$ cat config.mk
export PLATFORM = ihp-sg13g2
export DESIGN_NAME = muntjac_irq_ctrl
export DESIGN_NICKNAME = d
export VERILOG_FILES = /design/src/rtl/muntjac_pkg.sv /design/src/rtl/muntjac_irq_sync.sv /design/src/rtl/muntjac_irq_ctrl.sv
export SDC_FILE = /design/constraint.sdc
export NUM_CORES = 1
export LEC_CHECK = 0
export BUFFER_PORTS_ARGS = -buffer_cell sg13g2_buf_4
export CAP_MARGIN = 0
export CORE_ASPECT_RATIO = 0.9
export CORE_MARGIN = 25
export CORE_UTILIZATION = 52
export DETAILED_ROUTE_END_ITERATION = 10
export PLACE_DENSITY_LB_ADDON = 0.05
export RECOVER_POWER = 25
export SLEW_MARGIN = 20
export SYNTH_ARGS = -nofsm -noshare
export SYNTH_HDL_FRONTEND = slang
export SYNTH_SLANG_ARGS = --single-unit
export TNS_END_PERCENT = 5
$ cat constraint.sdc
create_clock -name clk_i -period 2.2 [get_ports clk_i]
set_input_delay 0.44 -clock clk_i [delete_from_list [all_inputs] [get_ports clk_i]]
set_output_delay 0.44 -clock clk_i [all_outputs]
set_load 0.01 [all_outputs]
$ cat src/rtl/muntjac_pkg.sv
// Shared core types: privilege, status, trap causes and interrupt bit layout.
// Also holds the interrupt priority order and the bit-to-cause mapping.
package muntjac_pkg;

  typedef enum logic [1:0] {
    PRIV_LVL_U = 2'b00,
    PRIV_LVL_S = 2'b01,
    PRIV_LVL_M = 2'b11
  } priv_lvl_e;

  typedef struct packed {
    logic sie;
    logic mie;
  } status_t;

  typedef enum logic [4:0] {
    EXC_CAUSE_INSN_ADDR_MISA = 5'h00,
    EXC_CAUSE_IRQ_SOFTWARE_S = 5'h11,
    EXC_CAUSE_IRQ_SOFTWARE_M = 5'h13,
    EXC_CAUSE_IRQ_TIMER_S    = 5'h15,
    EXC_CAUSE_IRQ_TIMER_M    = 5'h17,
    EXC_CAUSE_IRQ_EXTERNAL_S = 5'h19,
    EXC_CAUSE_IRQ_EXTERNAL_M = 5'h1B
  } exc_cause_e;

  localparam int unsigned CSR_SSIX_BIT = 1;
  localparam int unsigned CSR_MSIX_BIT = 3;
  localparam int unsigned CSR_STIX_BIT = 5;
  localparam int unsigned CSR_MTIX_BIT = 7;
  localparam int unsigned CSR_SEIX_BIT = 9;
  localparam int unsigned CSR_MEIX_BIT = 11;

  localparam logic [11:0] IRQ_M_MASK = 12'h888;

  // Highest priority first: MEI, MSI, MTI, SEI, SSI, STI
  localparam logic [3:0] IRQ_PRIO [6] = '{
    4'd11, 4'd3, 4'd7, 4'd9, 4'd1, 4'd5
  };

  function automatic exc_cause_e irq_cause(logic [3:0] idx);
    return exc_cause_e'({1'b1, idx});
  endfunction

endpackage

$ cat src/rtl/muntjac_irq_sync.sv
// N-stage asynchronous-reset flop synchroniser for one interrupt line.
// Output is the last stage; all stages clear on reset.
module muntjac_irq_sync #(
  parameter int unsigned Stages = 2
) (
  input  logic clk_i,
  input  logic rst_ni,
  input  logic d_i,
  output logic q_o
);

  logic [Stages-1:0] q_q;

  always_ff @(posedge clk_i or negedge rst_ni) begin
    if (!rst_ni) begin
      q_q <= '0;
    end else begin
      q_q <= {q_q[Stages-2:0], d_i};
    end
  end

  assign q_o = q_q[Stages-1];

endmodule

$ cat src/rtl/muntjac_irq_ctrl.sv
// Interrupt controller: builds mip, filters by enables/delegation/privilege
// and offers one prioritised cause to the pipeline via valid/ready.
module muntjac_irq_ctrl
  import muntjac_pkg::*;
#(
  parameter int unsigned SyncStages    = 2,
  parameter int unsigned HoldoffCycles = 2
) (
  input  logic       clk_i,
  input  logic       rst_ni,
  input  logic       irq_software_m_i,
  input  logic       irq_timer_m_i,
  input  logic       irq_external_m_i,
  input  logic       irq_external_s_i,
  input  logic [2:0] mip_sw_i,
  input  logic [11:0] mie_i,
  input  logic [11:0] mideleg_i,
  input  status_t    status_i,
  input  priv_lvl_e  prv_i,
  output logic [11:0] mip_o,
  output logic       irq_valid_o,
  input  logic       irq_ready_i,
  output exc_cause_e irq_cause_o,
  output logic       irq_to_s_o,
  output logic       wake_o
);

  typedef enum logic [1:0] {
    IDLE,
    OFFER,
    HOLDOFF
  } state_e;

  logic [3:0] async_d;
  logic [3:0] async_s;

  assign async_d = {irq_external_s_i, irq_external_m_i,
                    irq_timer_m_i, irq_software_m_i};

  for (genvar g = 0; g < 4; g++) begin : g_sync
    muntjac_irq_sync #(
      .Stages (SyncStages)
    ) u_sync (
      .clk_i  (clk_i),
      .rst_ni (rst_ni),
      .d_i    (async_d[g]),
      .q_o    (async_s[g])
    );
  end

  logic [11:0] mip_d, mip_q;
  logic        wake_q;

  always_comb begin
    mip_d = '0;
    mip_d[CSR_MSIX_BIT] = async_s[0];
    mip_d[CSR_MTIX_BIT] = async_s[1];
    mip_d[CSR_MEIX_BIT] = async_s[2];
    mip_d[CSR_SEIX_BIT] = async_s[3] | mip_sw_i[2];
    mip_d[CSR_STIX_BIT] = mip_sw_i[1];
    mip_d[CSR_SSIX_BIT] = mip_sw_i[0];
  end

  always_ff @(posedge clk_i or negedge rst_ni) begin
    if (!rst_ni) begin
      mip_q  <= '0;
      wake_q <= 1'b0;
    end else begin
      mip_q  <= mip_d;
      wake_q <= |(mip_q & mie_i);
    end
  end

  logic [11:0] deleg;
  logic [11:0] elig;
  logic        m_en, s_en, any;
  logic [3:0]  sel;

  assign deleg = mideleg_i & ~IRQ_M_MASK;
  assign m_en  = (prv_i != PRIV_LVL_M) || status_i.mie;
  assign s_en  = (prv_i == PRIV_LVL_U) ||
                 ((prv_i == PRIV_LVL_S) && status_i.sie);
  assign elig  = mip_q & mie_i &
                 ((~deleg & {12{m_en}}) | (deleg & {12{s_en}}));
  assign any   = |elig;

  // Walk lowest to highest so the highest-priority hit wins
  always_comb begin
    sel = '0;
    for (int i = 5; i >= 0; i--) begin
      if (elig[IRQ_PRIO[i]]) sel = IRQ_PRIO[i];
    end
  end

  state_e     state_q;
  logic       valid_q, to_s_q;
  exc_cause_e cause_q;
  logic [3:0] idx_q;
  logic [2:0] cnt_q;

  always_ff @(posedge clk_i or negedge rst_ni) begin
    if (!rst_ni) begin
      state_q <= IDLE;
      valid_q <= 1'b0;
      cause_q <= EXC_CAUSE_INSN_ADDR_MISA;
      to_s_q  <= 1'b0;
      idx_q   <= '0;
      cnt_q   <= '0;
    end else begin
      unique case (state_q)
        IDLE: begin
          if (any) begin
            cause_q <= irq_cause(sel);
            to_s_q  <= deleg[sel];
            idx_q   <= sel;
            valid_q <= 1'b1;
            state_q <= OFFER;
          end
        end
        OFFER: begin
          if (irq_ready_i) begin
            valid_q <= 1'b0;
            cnt_q   <= 3'(HoldoffCycles - 1);
            state_q <= HOLDOFF;
          end else if (!elig[idx_q]) begin
            valid_q <= 1'b0;
            state_q <= IDLE;
          end
        end
        HOLDOFF: begin
          if (cnt_q == '0) state_q <= IDLE;
          else cnt_q <= cnt_q - 3'd1;
        end
        default: state_q <= IDLE;
      endcase
    end
  end

  assign mip_o       = mip_q;
  assign wake_o      = wake_q;
  assign irq_valid_o = valid_q;
  assign irq_cause_o = cause_q;
  assign irq_to_s_o  = to_s_q;

endmodule

# == After elaboration in Yosys (flattened, before gate mapping) ==
# Cells that the tools add are included.
# W data, S select, Z words.
# classes
n_addsub,1
n_lt_le_gt_ge,2
n_eq_ne,9
mux,22
bitwise_logic,7
n_reduce_logical,14
# op_table
op,count
$and A12 B12 Y12,3
$reduce_or A12 Y1,2
$mux W4,4
$and A11 B12 Y12,1
$mux W3,4
$not A11 Y12,1
$or A12 B12 Y12,1
$lt A4 B5 Y1 const B,2
$ne A2 B2 Y1 const B,5
$reduce_and A3 Y1,3
$bmux W1 S4,2
$mux W2,4
$pmux W2 S3,1
$pmux W3 S2,1
$mux W1,5
$eq A2 B1 Y1 const B,2
$logic_not A2 Y1,2
$reduce_bool A2 Y1,2
$logic_not A3 Y1,1
$ne A3 B3 Y1 const B,1
$sub A3 B1 Y3 const B,1
$eq A2 B2 Y1 const B,1
$logic_or A1 B1 Y1,2
$pmux W1 S2,1
other kinds (3),3
# totals
register_bits,31
output_inout_bits,20
word_cells,67

# == Logic depth before layout (Yosys ltp) ==
# Gate-level depths: netlist of the first run.
# depth
ltp_word,14
ltp_mapped,7
mapped_depth_nobuf,6

# == Cells and area by module ==
# Synthesis of the first run repeated with hierarchy kept, for this count alone.
# unflattened
cells_unflattened,128
area_unflattened_um2,2327.7
# modules_own_cells
module,instances,cells_per_inst,area_each_um2,seq_area_each_um2
muntjac_irq_ctrl,1,120,1935.8,930.8
muntjac_irq_sync,4,2,98.0,98.0

# == Worst setup path after synthesis of the first run ==
# No wires, ideal clock.
# synth_path
path_type,input-to-reg
start,in mie_i[9]
end,reg cause_q[3] (netlist: irq_cause_o[3])
arrival_ps,1100
required_ps,2078
path_slack_ps,978
cell_stages,5
cell_sequence,nand3_1 a221oi_1 nor2_2 a21oi_2 mux2_1
# synth_via
elab_chain_len,6
# synth_lines
item,line_no,source
"start, declared",muntjac_irq_ctrl.sv:16,"input logic [11:0] mie_i,"
$and A12 B12 Y12 (*) (2 in a row),muntjac_irq_ctrl.sv:83,assign elig = mip_q & mie_i &
$mux W4 (4 in a row),muntjac_irq_ctrl.sv:91,if (elig[IRQ_PRIO[i]]) sel = IRQ_PRIO[i];
"end signal, assigned",muntjac_irq_ctrl.sv:113,cause_q <= irq_cause(sel);
"end, declared",muntjac_irq_ctrl.sv:97,exc_cause_e cause_q;
# Mark *: on every way between the ends. The rest lies on a longest branch, timed or not.
# A chain may end at the register's enable or synchronous reset.

# == Worst setup path in the final report of the first run ==
# layout_path
start,in prv_i[1]
end,reg cause_q[3] (netlist: irq_cause_o[3])
# layout_via
elab_chain_len,10
# layout_lines
item,line_no,source
"start, declared",muntjac_irq_ctrl.sv:19,"input priv_lvl_e prv_i,"
$eq A2 B1 Y1,muntjac_irq_ctrl.sv:82,((prv_i == PRIV_LVL_S) && status_i.sie);
$logic_and A1 B1 Y1,muntjac_irq_ctrl.sv:82,
$logic_or A1 B1 Y1,muntjac_irq_ctrl.sv:81,assign s_en = (prv_i == PRIV_LVL_U) ||
$and A11 B12 Y12,muntjac_irq_ctrl.sv:84,((~deleg & {12{m_en}}) | (deleg & {12{s_en}}));
$or A12 B12 Y12 (*),muntjac_irq_ctrl.sv:84,
$and A12 B12 Y12 (*),muntjac_irq_ctrl.sv:83,
$mux W4 (4 in a row),muntjac_irq_ctrl.sv:91,
# Marks and branches as above.

==> flow_summary.json, run 1 <==
{
  "drtPass1Iterations": 4,
  "crit_fanout": 7,
  "critPathCaptureType": "register",
  "r2r_start": "mip_o[9]",
  "hp-class": "reg2reg",
  "period_needed_ns": 1.31,
  "arrival_ns": 1.41,
  "combPwrFrac_pct": 22.2,
  "timing.fmax_mhz": 761,
  "crit_path_cell_trace": "buf_4 > buf_1 > nand3b_1 > and4_1 > nor2_2 > a21oi_2 > mux2_1",
  "via_per_inst": 6.18,
  "r2r_slack_ns": 1.03,
  "rr_endpoint": "irq_to_s_o",
  "std_cell_rows": 16,
  "path_clk_slew_ns": 0.08,
  "path_class": "in2reg",
  "num-nets-final": 204,
  "die_h_um": 112,
  "drtAntennaViolNets": 0,
  "cts_resized": 0,
  "reg2reg_depth": 6,
  "ys_ff_latch": 27,
  "wl_um": 4580,
  "yosys.area.top_type_share_pct": 58.8,
  "fillers": 204,
  "gp_congestion": 0.534,
  "crit_path_end": "irq_cause_o[3]",
  "n_antenna_cell": 0,
  "crit_family": "simple AND/OR/NAND/NOR gates",
  "cts_hold_buf": 0,
  "p_int_mw": 0.933,
  "grt_pass1_wl_um": 7350,
  "status": "finished, final reports clean",
  "die_w_um": 119,
  "finalMaxSlewViolations": 0,
  "netlist_area_um2": 2250,
  "mostFrequentLayoutCell": "buf_4",
  "drive_gt1_share_pct": 23.0,
  "clk_path_buf_depth": 2,
  "dpl.hpwl_um": 3830,
  "numCtsBuffers": 5,
  "hold_ws_ns": 0.194,
  "skew_ns": 0.0107,
  "grt_max_degree": 9,
  "finish.instance_area_um2": 2810,
  "tightest_slew_ns": 0.239,
  "area_delta_synth_final_pct": 25.1,
  "fin_crit_sh_pct": 59.8,
  "cts_tree": "done",
  "cp.depth": 7,
  "power_frac_seq_pct": 65.8,
  "grt-ovfl-total": 0,
  "layout_common_cells": "29 x buf_4, 27 x dfrbpq_1, 9 x o21ai_1, 8 x nand2_1, 8 x inv_1",
  "ys_seq_area_share_pct": 58.8,
  "grt_use_total_pct": 5.12,
  "worstSetupStartpoint": "prv_i[1]",
  "clk_latency_ns": 0.21,
  "antenna_found_initial": 0,
  "n_tap_cell": 0,
  "htreeDepth": 2,
  "root_buffer": "buf_2",
  "yosysWarningCount": 1,
  "hold_violations": 0,
  "drcViolationCount": 0,
  "peakVddDrop_v": 0.00244,
  "cts_sinks": 27,
  "cts_setup_buffers": 0,
  "ys_types": 27,
  "switchingPower_mw": 0.265,
  "fp.coreArea_um2": 4150,
  "powerDensity_nw_per_um2": 426,
  "num_vias": 1020,
  "ios": 58,
  "placed_area_um2": 2770,
  "cp-start-kind": "input pin",
  "finalSetupTns_ns": 0,
  "syn_area_per_cell_um2": 18.6,
  "synth_area_leaders": "dfrbpq_1 59%, o21ai_1 3.6%, mux2_1 3.2%",
  "initial_utilization_pct": 54.2,
  "grt_pass1_vias": 1059,
  "setup-violations-final": 0,
  "yosysTopAreaCell": "dfrbpq_1",
  "swShare_pct": 22.1,
  "wire_per_inst_um": 27.8,
  "numPortBuffers": 36,
  "p_leak_nw": 102,
  "rsz0062_at_grt": "no",
  "power_frac_clock_pct": 11.9,
  "die_area_um2": 13400,
  "maxCapViolCount": 0,
  "synthCells": 121,
  "drv_fanout": 0,
  "crit_path_max_incr_delay_ns": 0.22,
  "drtIter0Drc": 74,
  "cpMaxStageDelayCell": "nand3b_1",
  "crit_buf_inv": 2,
  "critPathRequiredTime_ns": 2.29,
  "max_slew_margin_pct": 90.5
}
flip-flops by register name (all words and copies together), names as in the netlist:
register           flops
g_sync.u_sync.q_q      8
mip_o                  6
irq_cause_o            5
cnt_q                  3
state_q                2
irq_to_s_o             1
irq_valid_o            1
wake_o                 1
per-layer routing:
| layer | wire [µm] | track usage (%) | vias up | part of all wire, % |
|---|---|---|---|---|
| Metal1 | - | - | 530 | - |
| Metal2 | 2270 | 12.6 | 466 | 49 |
| Metal3 | 2200 | 8.35 | 24 | 48 |
| Metal4 | 120 | 0 | 0 | 2.6 |
| Metal5 | 0 | 0 | - | 0 |
logic make-up (layout without fill, tap and decap cells):
kind of cell | after synthesis | count (layout) | share of synthesized area, %
AOI/OAI and AO/OA | 26 | 26 | 12.3
buffers and inverters | 14 | 53 | 4.68
DFF | 27 | 27 | 58.8
muxes | 4 | 4 | 3.23
other | 1 | 6 | 0.323
and+or+nand+nor | 49 | 49 | 20.7
worst min path at each step:
stage / slack [ns] / cells past startpoint / start / end
final: 0.19 / 0 / g_sync[3].u_sync.q_q[0] / g_sync[3].u_sync.q_q[1]
after CTS: 0.20 / 0 / g_sync[3].u_sync.q_q[0] / g_sync[3].u_sync.q_q[1]
after global placement: 0.19 / 0 / g_sync[2].u_sync.q_q[1] / mip_o[11]
after floorplan: 0.18 / 0 / g_sync[0].u_sync.q_q[0] / g_sync[0].u_sync.q_q[1]
after detailed placement: 0.18 / 0 / g_sync[0].u_sync.q_q[0] / g_sync[0].u_sync.q_q[1]
after global routing: 0.21 / 0 / g_sync[3].u_sync.q_q[0] / g_sync[3].u_sync.q_q[1]
area by class of cell:
cell class | instances | area [µm²] | share of cell area [%]
Timing Repair Buffer | 40 | 544 | 19.3
Tie cell | 6 | 43.5 | 1.55
Clock inverter | 1 | 5.44 | 0.193
Inverter | 7 | 38.1 | 1.35
Clock buffer | 5 | 45.4 | 1.61
Sequential cell | 27 | 1320 | 47.0
Multi-Input combinational cell | 79 | 815 | 28.9
worst register-to-register path: stages (launching register included):
cell and delay [ns]:
dfrbpq_1 0.24, nand3_1 0.10, a221oi_1 0.24, nor2_2 0.12, nor4_1 0.21, o21ai_1 0.08
nand3_1 0.05
metrics by stage:
| step | std cells | setup slack (ns) | utilization (%) | power, mW |
|---|---|---|---|---|
| after floorplan | 126 | 0.978 | - | 0.943 |
| after global placement | 159 | 0.691 | 66.7 | 1.06 |
| after detailed placement | 159 | 0.692 | 66.7 | 1.07 |
| after CTS | 165 | 0.917 | 68.0 | 1.21 |
| after global routing | 165 | 0.825 | 67.8 | 1.26 |
| final | 165 | 0.885 | 67.8 | 1.20 |
power by group through the flow:
| stage | Clock, mW | Combinational [mW] | Sequential [mW] |
|---|---|---|---|
| detailed placement | 0 | 0.268 | 0.802 |
| global placement | 0 | 0.264 | 0.798 |
| floorplan | 0 | 0.143 | 0.799 |
| finish | 0.143 | 0.267 | 0.789 |
| CTS | 0.149 | 0.270 | 0.788 |
| global route | 0.171 | 0.294 | 0.796 |
cells in the mapped netlist, drive strengths merged:
| cell | n |
|---|---|
| a21o | 1 |
| a21oi | 7 |
| a221oi | 4 |
| a22oi | 5 |
| and2 | 5 |
| and3 | 1 |
| and4 | 2 |
| buf | 7 |
| dfrbpq | 27 |
| inv | 7 |
| mux2 | 4 |
| nand2 | 8 |
| nand2b | 2 |
| nand3 | 6 |
| nand3b | 4 |
| nand4 | 3 |
| nor2 | 6 |
| nor2b | 3 |
| nor3 | 4 |
| nor4 | 1 |
| o21ai | 9 |
| or2 | 4 |
| tielo | 1 |
Power figures use the tool's default switching activity.
==> inputs of run 2 (changes only) <==
- ABC_AREA: not set -> 1
- CORE_UTILIZATION: 52 -> 49
- clock period: 2.2 -> 1.24 ns (I/O delays scaled with it)
==> run 2 against run 1 <==
  * Non-clock buffer count grew 27
  * Highest routed layer unchanged
  * First-iteration DRC count down 34%
  * Clock-buffer cell count is the same
  * Routed wire length is 10% higher
  * Critical endpoint is now irq_to_s_o
  * Power grew 99%
  * Setup slack worse by 0.78 ns
  * Flip-flop and latch count unchanged
  * Cell area up 13%
  * Largest power group unchanged
==> flow_summary.json, run 2 <==
{
  "crit_buf_inv": 3,
  "wire_per_inst_um": 22.4,
  "mostFrequentLayoutCell": "buf_4",
  "grt_use_total_pct": 5.11,
  "yosys_most_used_dff": "dfrbpq_1",
  "crit_path_max_incr_delay_ns": 0.11,
  "num_vias": 1184,
  "period_needed_ns": 1.14,
  "clk_latency_ns": 0.19,
  "r2r_start": "mip_o[1]",
  "cts_setup_buffers": 0,
  "numPlacedInstances": 219,
  "ys_seq_area_share_pct": 57.0,
  "reg2reg_depth": 12,
  "peakVddDrop_v": 0.00733,
  "htreeDepth": 2,
  "grt-ovfl-total": 0,
  "gp_congestion": 0.521,
  "grt_pass1_wl_um": 8220,
  "largest_register_ffs": 8,
  "tightest_slew_ns": 0.179,
  "powerDensity_nw_per_um2": 750,
  "crit_fanout": 3,
  "path_clk_slew_ns": 0.05,
  "die_w_um": 123,
  "power_mw": 2.38,
  "crit_family": "simple AND/OR/NAND/NOR gates",
  "synth_comb_area_leader": "simple AND/OR/NAND/NOR gates",
  "placed_area_um2": 3090,
  "hold_path_depth": 0,
  "rsz0062_at_grt": "yes",
  "min_to": "mip_o[7]",
  "finish.instance_area_um2": 3170,
  "layout_common_cells": "37 x buf_4, 32 x nand2_1, 27 x dfrbpq_1, 27 x buf_1, 19 x inv_1",
  "n_antenna_cell": 0,
  "drtAntennaViolNets": 0,
  "syn_area_per_cell_um2": 15.2,
  "synthCells": 153,
  "yosysTopAreaCell": "dfrbpq_1",
  "root_buffer": "buf_4",
  "die_area_um2": 14100,
  "worstHoldStart": "g_sync[1].u_sync.q_q[1]",
  "grt_max_degree": 9,
  "cts_tree": "done",
  "status": "finished, final reports clean",
  "area_delta_synth_final_pct": 36.7,
  "crit_path_cell_trace": "buf_4 > buf_1 > nand2_1 > nor3_2 > nor2b_2 > nand2_2 > buf_1 > nand3_1 > nand2_1 > nand2_1 > nor2_1 > nor2b_1 > nand2_2 > nand2_2",
  "netlist_area_um2": 2320,
  "drcViolationCount": 0,
  "wl_um": 5050,
  "cts_sinks": 27,
  "arrival_ns": 1.22,
  "largest-register": "g_sync.u_sync.q_q",
  "dpl.hpwl_um": 4380,
  "yosysMostFrequentCell": "nand2_1",
  "worst_slack_ns": 0.105,
  "std_cell_rows": 16,
  "timing.fmax_mhz": 881,
  "fillers": 218,
  "via_per_inst": 5.26,
  "numPortBuffers": 38,
  "cts_resized": 0,
  "yosys.area_share.simple_pct": 30.6,
  "synth_compound_area_share_pct": 5.24,
  "n_tap_cell": 0,
  "rr_endpoint": "irq_to_s_o",
  "finalSetupTns_ns": 0,
  "r2r_slack_ns": 0.12,
  "max_slew_margin_pct": 92.9,
  "cp-start-kind": "input pin",
  "path_class": "in2reg",
  "skew_ns": 0.00644,
  "drtIter0Drc": 49,
  "num-nets-final": 264,
  "numCtsBuffers": 5,
  "drv_fanout": 0,
  "drtPass1Iterations": 4,
  "synth_commonest_cells": "33 x nand2_1, 27 x dfrbpq_1, 18 x inv_1, 18 x nor2_1, 10 x a21oi_1",
  "final_util_pct": 72.8,
  "fin_crit_sh_pct": 91.6,
  "synth_mux_area_share_pct": 0,
  "ios": 58,
  "setup-violations-final": 0,
  "antenna_found_initial": 0,
  "grt_pass1_vias": 1249,
  "hp-class": "reg2reg",
  "clk_path_buf_depth": 2,
  "yosys.area.top_type_share_pct": 57.0,
  "drive_gt1_share_pct": 24.4,
  "finalMaxSlewViolations": 0,
  "cts_hold_buf": 0,
  "yosysWarningCount": 1,
  "hold_ws_ns": 0.191,
  "hold_violations": 0,
  "p_leak_nw": 92.8,
  "critPathRequiredTime_ns": 1.33,
  "ys_types": 19,
  "maxCapViolCount": 0,
  "critPathCaptureType": "register",
  "instances_no_fill": 225,
  "synth_area_leaders": "dfrbpq_1 57%, nand2_1 10%, nor2_1 5.6%",
  "post-place-ws_ns": -0.114,
  "initial_utilization_pct": 53.3,
  "yosys.area_share.xor_xnor_pct": 0,
  "ys_ff_latch": 27,
  "cpMaxStageDelayCell": "nor3_2",
  "fp.coreArea_um2": 4350,
  "die_h_um": 115
}
## run 2: changes by cell type after synthesis, sizes merged, moves of 5 or more
cell | previous run | this run
nor2 | 6 | 21
o21ai | 9 | 2
inv | 7 | 20
a22oi | 5 | 0
and2 | 5 | 0
nand2 | 8 | 41
## run 2: area by class of cell
cell class	instances	area, µm²	share of cell area (%)
Tie cell	6	43.5	1.37
Clock inverter	1	5.44	0.172
Timing Repair Buffer	67	766	24.1
Multi-Input combinational cell	99	846	26.7
Inverter	20	116	3.66
Sequential cell	27	1320	41.7
Clock buffer	5	72.6	2.29
## run 2: logic make-up after synthesis
logic type / after synthesis
buf+inv: 26
flops: 27
compound gates: 13
simple gates: 86
other cells: 1
## run 2: routing by layer
layer   part of all wire (%)  GRT usage, %  wire length [µm]
Metal2                    60          14.2              3030
Metal3                    39          7.09              1970
Metal4                   1.1             0                54
Metal5                     0             0                 0
## run 2: power by group
group	switching (mW)	total, mW	internal [mW]
Sequential	0.0698	1.43	1.36
Combinational	0.322	0.620	0.298
Clock	0.177	0.328	0.152
## run 2: how the worst max path moves through the flow
stage | startpoint | slack [ns] | end | depth (start not counted)
after CTS | mip_o[1] | 0.07 | irq_to_s_o | 12
after floorplan | status_i[0] | 0.08 | irq_to_s_o | 13
after global routing | mip_o[11] | -0.01 | irq_to_s_o | 13
after detailed placement | prv_i[1] | -0.11 | irq_to_s_o | 14
after global placement | status_i[0] | -0.06 | irq_to_s_o | 15
final | prv_i[1] | 0.10 | irq_to_s_o | 14
==> inputs of run 3 (changes only) <==
- CORE_UTILIZATION: 49 -> 52
- clock period: 1.24 -> 1.4 ns (I/O delays scaled with it)
==> run 3 against run 2 <==
  * Sequential share of layout area up 2.6 points
  * Setup slack better by 0.12 ns
  * Largest cell class unchanged
  * Non-clock buffer count fell by 22
  * Power shrank 13%
  * Clock-buffer cell count stayed put
  * Combinational power decreased by 18%
  * Via count fell by 13%
  * Utilization decreased by 1.8 points
  * Sequential power shrank 11%
  * Worst hold slack improved by 0.0040 ns
  * Clock power decreased by 13%
  * First-iteration DRC count up 29%
==> flow_summary.json, run 3 (synthesized netlist as in run 2, its figures left out) <==
{
  "die_area_um2": 13700,
  "die_w_um": 120,
  "tightest_slew_ns": 0.212,
  "n_tap_cell": 0,
  "antenna_found_initial": 0,
  "grt_pass1_vias": 1108,
  "instances_no_fill": 203,
  "dpl.hpwl_um": 3880,
  "cp-start-kind": "input pin",
  "wire_per_inst_um": 22.3,
  "switchingPower_mw": 0.485,
  "rsz0062_at_grt": "no",
  "cts_hold_buf": 0,
  "crit_fanout": 5,
  "finalMaxSlewViolations": 0,
  "largest-register": "g_sync.u_sync.q_q",
  "power_frac_seq_pct": 61.6,
  "drcViolationCount": 0,
  "power_mw": 2.07,
  "std_cell_rows": 16,
  "peakVddDrop_v": 0.0109,
  "hold_ws_ns": 0.195,
  "drv_fanout": 0,
  "placed_area_um2": 2920,
  "register_area_um2": 1320,
  "fp.coreArea_um2": 4210,
  "wl_um": 4520,
  "via_per_inst": 5.10,
  "root_buffer": "buf_4",
  "power_frac_clock_pct": 13.8,
  "hp-class": "reg2reg",
  "drtPass1Iterations": 4,
  "p_int_mw": 1.58,
  "num-nets-final": 242,
  "initial_utilization_pct": 55.1,
  "num_vias": 1035,
  "max_slew_margin_pct": 91.5,
  "cts_resized": 0,
  "multi_input_area_um2": 831,
  "arrival_ns": 1.26,
  "drtAntennaViolNets": 0,
  "critPathCaptureType": "register",
  "finish.instance_area_um2": 2990,
  "skew_ns": 0.00399,
  "area_delta_synth_final_pct": 28.8,
  "critPathRequiredTime_ns": 1.48,
  "drtIter0Drc": 63,
  "grt_use_total_pct": 4.89,
  "grt_pass1_wl_um": 7160,
  "timing.fmax_mhz": 850,
  "numPlacedInstances": 197,
  "gp_congestion": 0.527,
  "path_class": "in2reg",
  "fillers": 214,
  "fin_crit_sh_pct": 84.1,
  "setup-violations-final": 0,
  "finalSetupTns_ns": 0,
  "powerDensity_nw_per_um2": 691,
  "p_leak_nw": 93.4,
  "n_antenna_cell": 0,
  "drive_gt1_share_pct": 24.6,
  "grt_max_degree": 9,
  "ios": 58,
  "hold_violations": 0,
  "htreeDepth": 2,
  "status": "finished, final reports clean",
  "largest_register_ffs": 8,
  "numCtsBuffers": 5,
  "numPortBuffers": 38,
  "grt-ovfl-total": 0,
  "period_needed_ns": 1.18,
  "clk_latency_ns": 0.19,
  "cts_sinks": 27,
  "mostFrequentLayoutCell": "buf_4",
  "combPwrFrac_pct": 24.6,
  "cts_tree": "done",
  "die_h_um": 113,
  "maxCapViolCount": 0,
  "cts_setup_buffers": 0,
  "clk_path_buf_depth": 2,
  "path_clk_slew_ns": 0.05,
  "layout_common_cells": "36 x buf_4, 33 x nand2_1, 27 x dfrbpq_1, 19 x inv_1, 18 x nor2_1",
  "swShare_pct": 23.5
}
run 3: final cells by class:
cell class | instances | share of cell area (%)
Clock buffer | 5 | 2.43
Multi-Input combinational cell | 99 | 27.8
Tie cell | 6 | 1.46
Sequential cell | 27 | 44.3
Inverter | 20 | 3.89
Clock inverter | 1 | 0.182
Timing Repair Buffer | 45 | 20.0
run 3: stage by stage:
step | util, % | setup WS [ns]
4_1_cts | 71.2 | 0.233
3_5_place_dp | 69.3 | 0.0345
5_1_grt | 71.0 | 0.131
6_report | 71.0 | 0.223
3_3_place_gp | 69.3 | 0.0502
2_1_floorplan | - | 0.207
run 3: path summary, 6_finish.rpt:
path | start | end | slack [ns] | cells past startpoint
setup / recovery | prv_i[0] | irq_to_s_o | 0.22 | 13
hold / removal | g_sync[0].u_sync.q_q[0] | g_sync[0].u_sync.q_q[1] | 0.19 | 0
setup reg to reg | mip_o[1] | irq_to_s_o | 0.30 | 12
hold reg to reg | g_sync[0].u_sync.q_q[0] | g_sync[0].u_sync.q_q[1] | 0.19 | 0
max in group asynchronous | rst_ni | wake_o | 0.73 | 2
min in group asynchronous | rst_ni | state_q[1] | 0.39 | 1
run 3: power groups by stage:
stage	registers (mW)	logic, mW	clock network, mW
floorplan	1.28	0.277	0
global placement	1.28	0.496	0
detailed placement	1.29	0.515	0
CTS	1.27	0.521	0.293
global route	1.29	0.572	0.319
finish	1.27	0.509	0.284
run 3: routing by layer:
layer / routed length [µm] / up-vias / track usage [%] / part of all wire, %
Metal1: - / 584 / - / -
Metal2: 2780 / 441 / 13.6 / 61
Metal3: 1720 / 8 / 6.81 / 38
Metal4: 26 / 2 / 0 / 0.57
Metal5: 0 / - / 0 / 0
run 3: worst max-delay path, cell delays in order:
cell	delay [ns]
buf_4	0.07
nand3_1	0.18
nor2_1	0.12
nor2_1	0.05
nand2b_1	0.06
nand2_2	0.05
nor2_2	0.12
nand2_1	0.07
nand2_1	0.05
nor2_1	0.03
nor2b_1	0.07
nand2_2	0.05
nand2_2	0.03
